===== src/rtl/eightbit_deserializer.sv =====
// Serial-in, parallel-out word receiver with start-strobe framing,
// valid/ready holding register and sticky overrun / frame-restart flags.
module eightbit_deserializer #(
   parameter int WIDTH = 8
) (
   input  logic             clk,
   input  logic             rst,
   input  logic             serial_in,
   input  logic             serial_valid,
   input  logic             frame_start,
   input  logic             dir,
   input  logic             clr_flags,
   output logic [WIDTH-1:0] parallel_out,
   output logic             out_valid,
   input  logic             out_ready,
   output logic             busy,
   output logic             overrun,
   output logic             frame_err
);

   localparam int CW = $clog2(WIDTH);

   typedef enum logic {
      IDLE  = 1'b0,
      SHIFT = 1'b1
   } state_t;

   state_t           state_q;
   logic [CW-1:0]    cnt_q;
   logic [WIDTH-1:0] shreg_q;
   logic [WIDTH-1:0] shreg_d;
   logic             dir_q;
   logic             dir_sel;
   logic [WIDTH-1:0] pout_q;
   logic             ovalid_q;
   logic             ovr_q;
   logic             ferr_q;

   // A start beat uses the direction presented with it, not the latched one
   always_comb begin
      dir_sel = frame_start ? dir : dir_q;
      shreg_d = '0;
      if (dir_sel)
         shreg_d = {serial_in, shreg_q[WIDTH-1:1]};
      else
         shreg_d = {shreg_q[WIDTH-2:0], serial_in};
   end

   always_ff @(posedge clk) begin
      if (rst) begin
         state_q  <= IDLE;
         cnt_q    <= '0;
         shreg_q  <= '0;
         dir_q    <= 1'b0;
         pout_q   <= '0;
         ovalid_q <= 1'b0;
         ovr_q    <= 1'b0;
         ferr_q   <= 1'b0;
      end else begin
         if (ovalid_q && out_ready)
            ovalid_q <= 1'b0;
         if (clr_flags) begin
            ovr_q  <= 1'b0;
            ferr_q <= 1'b0;
         end
         unique case (state_q)
            IDLE: begin
               if (serial_valid && frame_start) begin
                  dir_q   <= dir;
                  shreg_q <= shreg_d;
                  cnt_q   <= CW'(1);
                  state_q <= SHIFT;
               end
            end
            SHIFT: begin
               if (serial_valid && frame_start) begin
                  ferr_q  <= 1'b1;
                  dir_q   <= dir;
                  shreg_q <= shreg_d;
                  cnt_q   <= CW'(1);
               end else if (serial_valid) begin
                  shreg_q <= shreg_d;
                  if (cnt_q == CW'(WIDTH-1)) begin
                     cnt_q   <= '0;
                     state_q <= IDLE;
                     if (ovalid_q && !out_ready) begin
                        ovr_q <= 1'b1;
                     end else begin
                        pout_q   <= shreg_d;
                        ovalid_q <= 1'b1;
                     end
                  end else begin
                     cnt_q <= cnt_q + CW'(1);
                  end
               end
            end
            default: state_q <= IDLE;
         endcase
      end
   end

   assign parallel_out = pout_q;
   assign out_valid    = ovalid_q;
   assign overrun      = ovr_q;
   assign frame_err    = ferr_q;
   assign busy         = (state_q == SHIFT);

endmodule


===== config.mk =====
export PLATFORM = asap7
export DESIGN_NAME = eightbit_deserializer
export DESIGN_NICKNAME = d
export VERILOG_FILES = /design/src/rtl/eightbit_deserializer.sv
export SDC_FILE = /design/constraint.sdc
export NUM_CORES = 1
export LEC_CHECK = 0
export ABC_AREA = 1
export BUFFER_PORTS_ARGS = -buffer_cell BUFx4_ASAP7_75t_R
export CAP_MARGIN = 20
export CORE_ASPECT_RATIO = 1.1
export CORE_MARGIN = 1
export CORE_UTILIZATION = 55
export CORNER = BC
export DETAILED_ROUTE_END_ITERATION = 8
export PLACE_DENSITY = 0.87
export SLEW_MARGIN = 15
export SYNTH_ARGS = -nofsm -noshare
export SYNTH_HDL_FRONTEND = slang
export SYNTH_SLANG_ARGS = --single-unit

===== constraint.sdc =====
# times in ps, capacitances in fF
create_clock -name clk -period 200 [get_ports clk]
set_clock_uncertainty 20 [all_clocks]
set_input_delay 50 -clock clk [delete_from_list [all_inputs] [get_ports clk]]
set_output_delay 50 -clock clk [all_outputs]
set_load 3 [all_outputs]

==> results of run 1 <==
==> metrics by stage <==
stage / util, % / setup WS, ps
2_1_floorplan: - / 23.3
3_3_place_gp: 65.8 / 14.1
3_5_place_dp: 65.8 / 12.8
4_1_cts: 67.0 / 14.3
5_1_grt: 67.0 / 10.8
6_report: 67.0 / 14.4
==> sequential cells by signal, indices dropped and copies added, names as in the netlist <==
register,flops
parallel_out,8
cnt_q,3
dir_q,1
busy,1
shreg_q,8
frame_err,1
overrun,1
out_valid,1
==> area by class of cell <==
cell class | count | area [um2]
timing repair buffer | 27 | 2.81
tap | 46 | 1.34
sequential | 24 | 7.01
clock buffer | 4 | 0.335
multi-input combinational | 106 | 11.5
inverter | 26 | 1.22
fill | 194 | 11.9
==> layout by cell type, fill, tap and decap left out, types with 5 or more instances in the layout <==
cell      netlist  layout
AND2x2          7       7
AO21x1          8       8
BUFx3           1       5
BUFx4           0      19
DFFHQNx1       24      23
INVx1          24      24
NAND2x1        12      12
NOR2x1         25      25
NOR2x2          7       7
OA21x2          5       5
OAI21x1        25      25
==> repair_timing <==
item                                   in CTS  in global routing
hold buffers                                0                  0
setup buffers                               1                  0
gates resized for setup                     1                  0
setup endpoints to repair                   1                  0
endpoints found under the hold margin       0                  0
==> how the worst max path moves through the flow <==
stage / start / end / slack [ps]
6_report: busy / busy / 14
5_1_grt: busy / busy / 11
4_1_cts: busy / busy / 14
3_5_place_dp: frame_start / shreg_q[2] / 13
3_3_place_gp: frame_start / shreg_q[2] / 14
2_1_floorplan: frame_start / shreg_q[1] / 23
==> per-layer routing <==
| metal | share of wire, % | global-route usage, % | vias up |
|---|---|---|---|
| M7 | 0 | 0 | - |
| M6 | 0 | 0 | 0 |
| M5 | 2.6 | 2.00 | 0 |
| M4 | 7.9 | 2.39 | 10 |
| M3 | 53 | 14.1 | 40 |
| M2 | 36 | 12.8 | 691 |
| M1 | - | - | 554 |
==> power by group through the flow <==
stage | combinational (mW) | sequential (mW) | clock (mW)
2_1_floorplan | 0.0683 | 0.200 | 0
3_3_place_gp | 0.0776 | 0.201 | 0
4_1_cts | 0.0808 | 0.193 | 0.0890
5_1_grt | 0.0838 | 0.193 | 0.0926
3_5_place_dp | 0.0789 | 0.201 | 0
6_report | 0.0804 | 0.193 | 0.0881
==> cell families after synthesis <==
group	share of synthesized area [%]
buffers and inverters	11.3
flip-flops	33.5
AND/OR/NAND/NOR	31.2
AO/OA/AOI/OAI	24.0
==> worst max-delay path: cells and delay by family, from the launching register on <==
kind,cells,cell delay [ps]
flops,1,47
buf+inv,2,32
==> flow_summary_export.csv, run 1 <==
group,metric,value,unit
outcome,status,"completed",
routing,first_pass_iters,2,
setup_path,cp-start-kind,"flop",
sta,max-slew-margin-rel,80.0,%
synthesis,yosys-top-cells-count,"25 x NOR2x1, 25 x OAI21x1, 24 x DFFHQNx1, 24 x INVx1, 12 x NAND2x1",
worst_hold_path,hold_end,"overrun",
clock_tree,cts.sink_count,24,
routing,route.m3.wl,161,um
clock_tree,cts_tree,"built",
setup_path,worstReg2RegEnd,"parallel_out[0]",
synthesis,yosysSeqAreaShare,33.5,%
global_routing,grt_max_degree,17,
placed_design,dpl.hpwl,258,um
pwr,internal-power,252,uW
floorplan,ios,20,
worst_hold_path,hold_depth,3,
routing,drcViolationCount,0,
floorplan,die_h,8.47,um
routing,wl_per_cell,1.31,um
setup_path,r2r_cells,6,
clock_tree,numCtsBuffers,3,
routing,drt_iter0_drc,16,
cells_and_area,fin_nets,196,
placed_design,dpl-instance-area,23.8,um2
synthesis,synthFlopType,"DFFHQNx1",
floorplan,rows,23,
clock_tree,clk-insertion-delay-late,36,ps
floorplan,die_area,66.7,um2
sta,tns,0,ps
synthesis,synth_seq_cells,24,
clock_tree,clk_pin_slew,30,ps
clock_tree,htree_num_levels,1,
synthesis,ys_types,24,
sta,finalHoldViolations,0,
setup_path,worstSetupEndpointType,"output pin",
pwr,cellLeakagePower,14.8,nW
setup_path,r2r_start,"busy",
cells_and_area,final_cell_count_no_fill,233,
routing,route.m4.wl,24,um
pwr,switching_power,109,uW
routing,antenna_left,0,
pwr,pwr_density_cell,14900,nW/um2
run,maxCapViolCount,0,
routing,via_per_inst,5.56,
clock_tree,cts-root-buf,"BUFx2",
sta,fmax,5.39,GHz
synthesis,synth_top_area_share,33.5,%
routing,totalWireLength,305,um
cells_and_area,syn2layout_area_growth,16.1,%
setup_path,crit_fanout,2,
floorplan,fp.dieW,7.88,um
setup_path,critPathKind,"reg2out",
synthesis,ys_warn_count,1,
worst_hold_path,hold_path_class,"in2reg",
worst_hold_path,min_from,"out_ready",
sta,tightestPinTransition,64.0,ps
pwr,irDropWorstVdd,0.00881,V
clock_tree,cts.path.max_buffers,2,
synthesis,synth_top_area_cell,"DFFHQNx1",
synthesis,synth_fp_nets,171,
setup_path,reg2reg_slack,31,ps
cells_and_area,antennaDiodeCount,0,
setup_path,path_cells,"INVx1 > BUFx4",
pwr,p_comb_share,22.2,%
routing,via_count,1295,
synthesis,synth_area,20.9,um2
sta,grt_setup_unrepaired,"false",
synthesis,synthTopCellsByArea,"DFFHQNx1 33%, OAI21x1 14%, NOR2x1 10%",
setup_path,arrival,116,ps
pwr,total_power,361,uW
setup_path,crit_path_max_incr_delay,47,ps
setup_path,critPathRequiredTime,130,ps
floorplan,design.core.area,36.2,um2
pwr,p_clk_share,24.4,%
global_routing,overflow,0,
setup_path,slowest_stage,"DFFHQNx2",
global_routing,grt_pass1_wl,550,um
sta,fin_crit,186,ps
placed_design,post-place-cells,228,
cells_and_area,stdcell_area,24.3,um2
sta,setup_viol,0,
routing,wl_m2,111,um
pwr,p_sw_share,30.2,%
global_routing,grt_pass1_vias,1311,
global_routing,track_usage,6.48,%
synthesis,syn_avg_cell_area,0.128,um2
pwr,power_frac_seq,53.4,%
placed_design,gp_congestion,0.497,
sta,holdWs,13.8,ps
placed_design,port_buffers,19,
sta,slew_viol_final,0,
synthesis,syn_inst,163,
floorplan,start_util,57.7,%
cells_and_area,drive_above_1_share,33.7,%
sta,min_period_over_period,92.8,%
synthesis,synthArstFlopShare,0,%
Power figures use the tool's default switching activity.
==> run 2: changes to the inputs <==
--- a/config.mk
+++ b/config.mk
@@ -8,7 +8,7 @@
 export ABC_AREA = 1
 export BUFFER_PORTS_ARGS = -buffer_cell BUFx4_ASAP7_75t_R
 export CAP_MARGIN = 20
-export CORE_ASPECT_RATIO = 1.1
+export CORE_ASPECT_RATIO = 1.2
 export CORE_MARGIN = 1
 export CORE_UTILIZATION = 55
 export CORNER = BC
==> run 2 against run 1 <==
Against the previous run: setup slack got worse by 4.2 ps; sequential cell count stayed put; routed wire length increased by 11%; highest routed layer unchanged; largest cell class unchanged; die area up 0.12%; cell count did not move; non-clock buffer count decreased by 1.
==> flow_summary_export.csv, run 2 (synthesis results as in run 1) <==
group,metric,value,unit
outcome,status,"completed",
floorplan,die_h,8.75,um
clock_tree,numCtsBuffers,3,
clock_tree,htree_num_levels,1,
global_routing,grt_max_degree,17,
sta,grt_setup_unrepaired,"false",
sta,tns,0,ps
setup_path,r2r_cells,5,
run,maxCapViolCount,0,
clock_tree,cts.path.max_buffers,2,
cells_and_area,fillers,192,
sta,setup_viol,0,
clock_tree,cts_tree,"built",
routing,first_pass_iters,2,
cells_and_area,syn2layout_area_growth,15.1,%
routing,drcViolationCount,0,
pwr,pwr_density_cell,14400,nW/um2
clock_tree,ctsHoldBuffers,0,
floorplan,rows,24,
global_routing,overflow,0,
sta,tightestPinTransition,67.9,ps
clock_tree,clk_pin_slew,29,ps
setup_path,critPathRequiredTime,130,ps
routing,via_count,1284,
setup_path,worstReg2RegEnd,"parallel_out[4]",
clock_tree,cts-root-buf,"BUFx2",
sta,min_period_over_period,94.9,%
floorplan,start_util,58.0,%
global_routing,grt_pass1_vias,1349,
routing,drt_iter0_drc,21,
cells_and_area,drive_above_1_share,33.0,%
cells_and_area,final_cell_mix,"25 x OAI21x1, 25 x NOR2x1, 24 x INVx1, 23 x DFFHQNx1, 19 x BUFx4",
setup_path,critPathKind,"reg2out",
placed_design,gp_congestion,0.511,
setup_path,reg2reg_slack,21,ps
routing,antenna_left,0,
routing,wl_per_cell,1.45,um
worst_hold_path,hold_path_class,"in2reg",
setup_path,crit_fanout,4,
clock_tree,cts.sink_count,24,
pwr,cellLeakagePower,14.4,nW
sta,fin_crit,190,ps
sta,max-slew-margin-rel,78.8,%
setup_path,critical-path-top-delay-family,"flip-flops",
pwr,irDropWorstVdd,0.00541,V
floorplan,ios,20,
sta,holdWs,14.7,ps
global_routing,grt_pass1_wl,592,um
setup_path,cp-start-kind,"flop",
worst_hold_path,min_from,"out_ready",
placed_design,dpl.hpwl,281,um
setup_path,arrival,120,ps
worst_hold_path,hold_depth,3,
placed_design,port_buffers,19,
clock_tree,clk-insertion-delay-late,36,ps
floorplan,fp.dieW,7.63,um
sta,slew_viol_final,0,
floorplan,design.core.area,36.0,um2
setup_path,crit_path_max_incr_delay,51,ps
cells_and_area,fin_nets,195,
floorplan,die_area,66.8,um2
global_routing,track_usage,6.78,%
worst_hold_path,hold_end,"overrun",
setup_path,path_cells,"INVx1 > BUFx4",
routing,via_per_inst,5.51,
setup_path,r2r_start,"busy",
setup_path,worstSetupEndpointType,"output pin",
routing,totalWireLength,339,um
cells_and_area,antennaDiodeCount,0,
sta,fmax,5.27,GHz
sta,finalHoldViolations,0,
setup_path,slowest_stage,"DFFHQNx2",
setup_path,critPathBufInv,2,
## run 2: cell types whose count changed in the layout (fill, tap and decap cells not counted), sizes merged
cell / previous run / this run
BUF: 31 / 29
## run 2: metal layers
layer / wire length (um) / global-route usage, % / vias to the layer above
M7: 0 / 0 / -
M6: 0 / 0 / 0
M5: 5 / 1.61 / 0
M4: 22 / 2.54 / 7
M3: 187 / 14.9 / 38
M2: 125 / 13.6 / 688
M1: - / - / 551
## run 2: power breakdown
part           switching, mW  internal (mW)  total, mW
clock                 0.0531         0.0207     0.0737
sequential           0.00502          0.188      0.193
combinational         0.0494         0.0312     0.0807
## run 2: worst max-delay path by stage
stage	from	end	slack, ps	depth (start not counted)
2_1_floorplan	frame_start	shreg_q[1]	23	6
3_3_place_gp	frame_start	parallel_out[4]	10	5
3_5_place_dp	frame_start	parallel_out[4]	5	5
4_1_cts	busy	busy	0.8	2
5_1_grt	busy	busy	6	2
6_report	busy	busy	10	2
## run 2: worst reg2reg max path, stage delays in order (launching register included)
cell and delay [ps]:
DFFHQNx2 51, BUFx3 21, NOR3x2 15, NAND3x2 25
AND2x2 31, NOR2x1 8
## run 2: through the flow
| step | cell area (um2) | setup slack (ps) | power (mW) | util, % | std cells |
|---|---|---|---|---|---|
| global placement | 23.8 | 9.68 | 0.278 | 65.9 | 229 |
| finish | 24.1 | 10.2 | 0.348 | 66.8 | 233 |
| CTS | 24.0 | 0.815 | 0.348 | 66.5 | 232 |
| detailed placement | 23.8 | 5.10 | 0.280 | 65.9 | 229 |
| floorplan | 20.9 | 23.3 | 0.268 | - | 163 |
| global route | 24.1 | 6.33 | 0.355 | 66.8 | 233 |
## run 2: what timing repair did
item,in CTS,in global routing
endpoints found under the setup margin,1,1
pin swaps,0,0
gates resized for setup,1,0
setup buffers,0,1
## run 2: cell type report
class | count | area [um2] | share of cell area, %
well taps | 48 | 1.40 | 5.81
flip-flops and latches | 24 | 7.01 | 29.1
clock buffers | 3 | 0.219 | 0.909
inverters | 26 | 1.22 | 5.09
multi-input cells | 106 | 11.5 | 48.0
repair buffers | 26 | 2.67 | 11.1
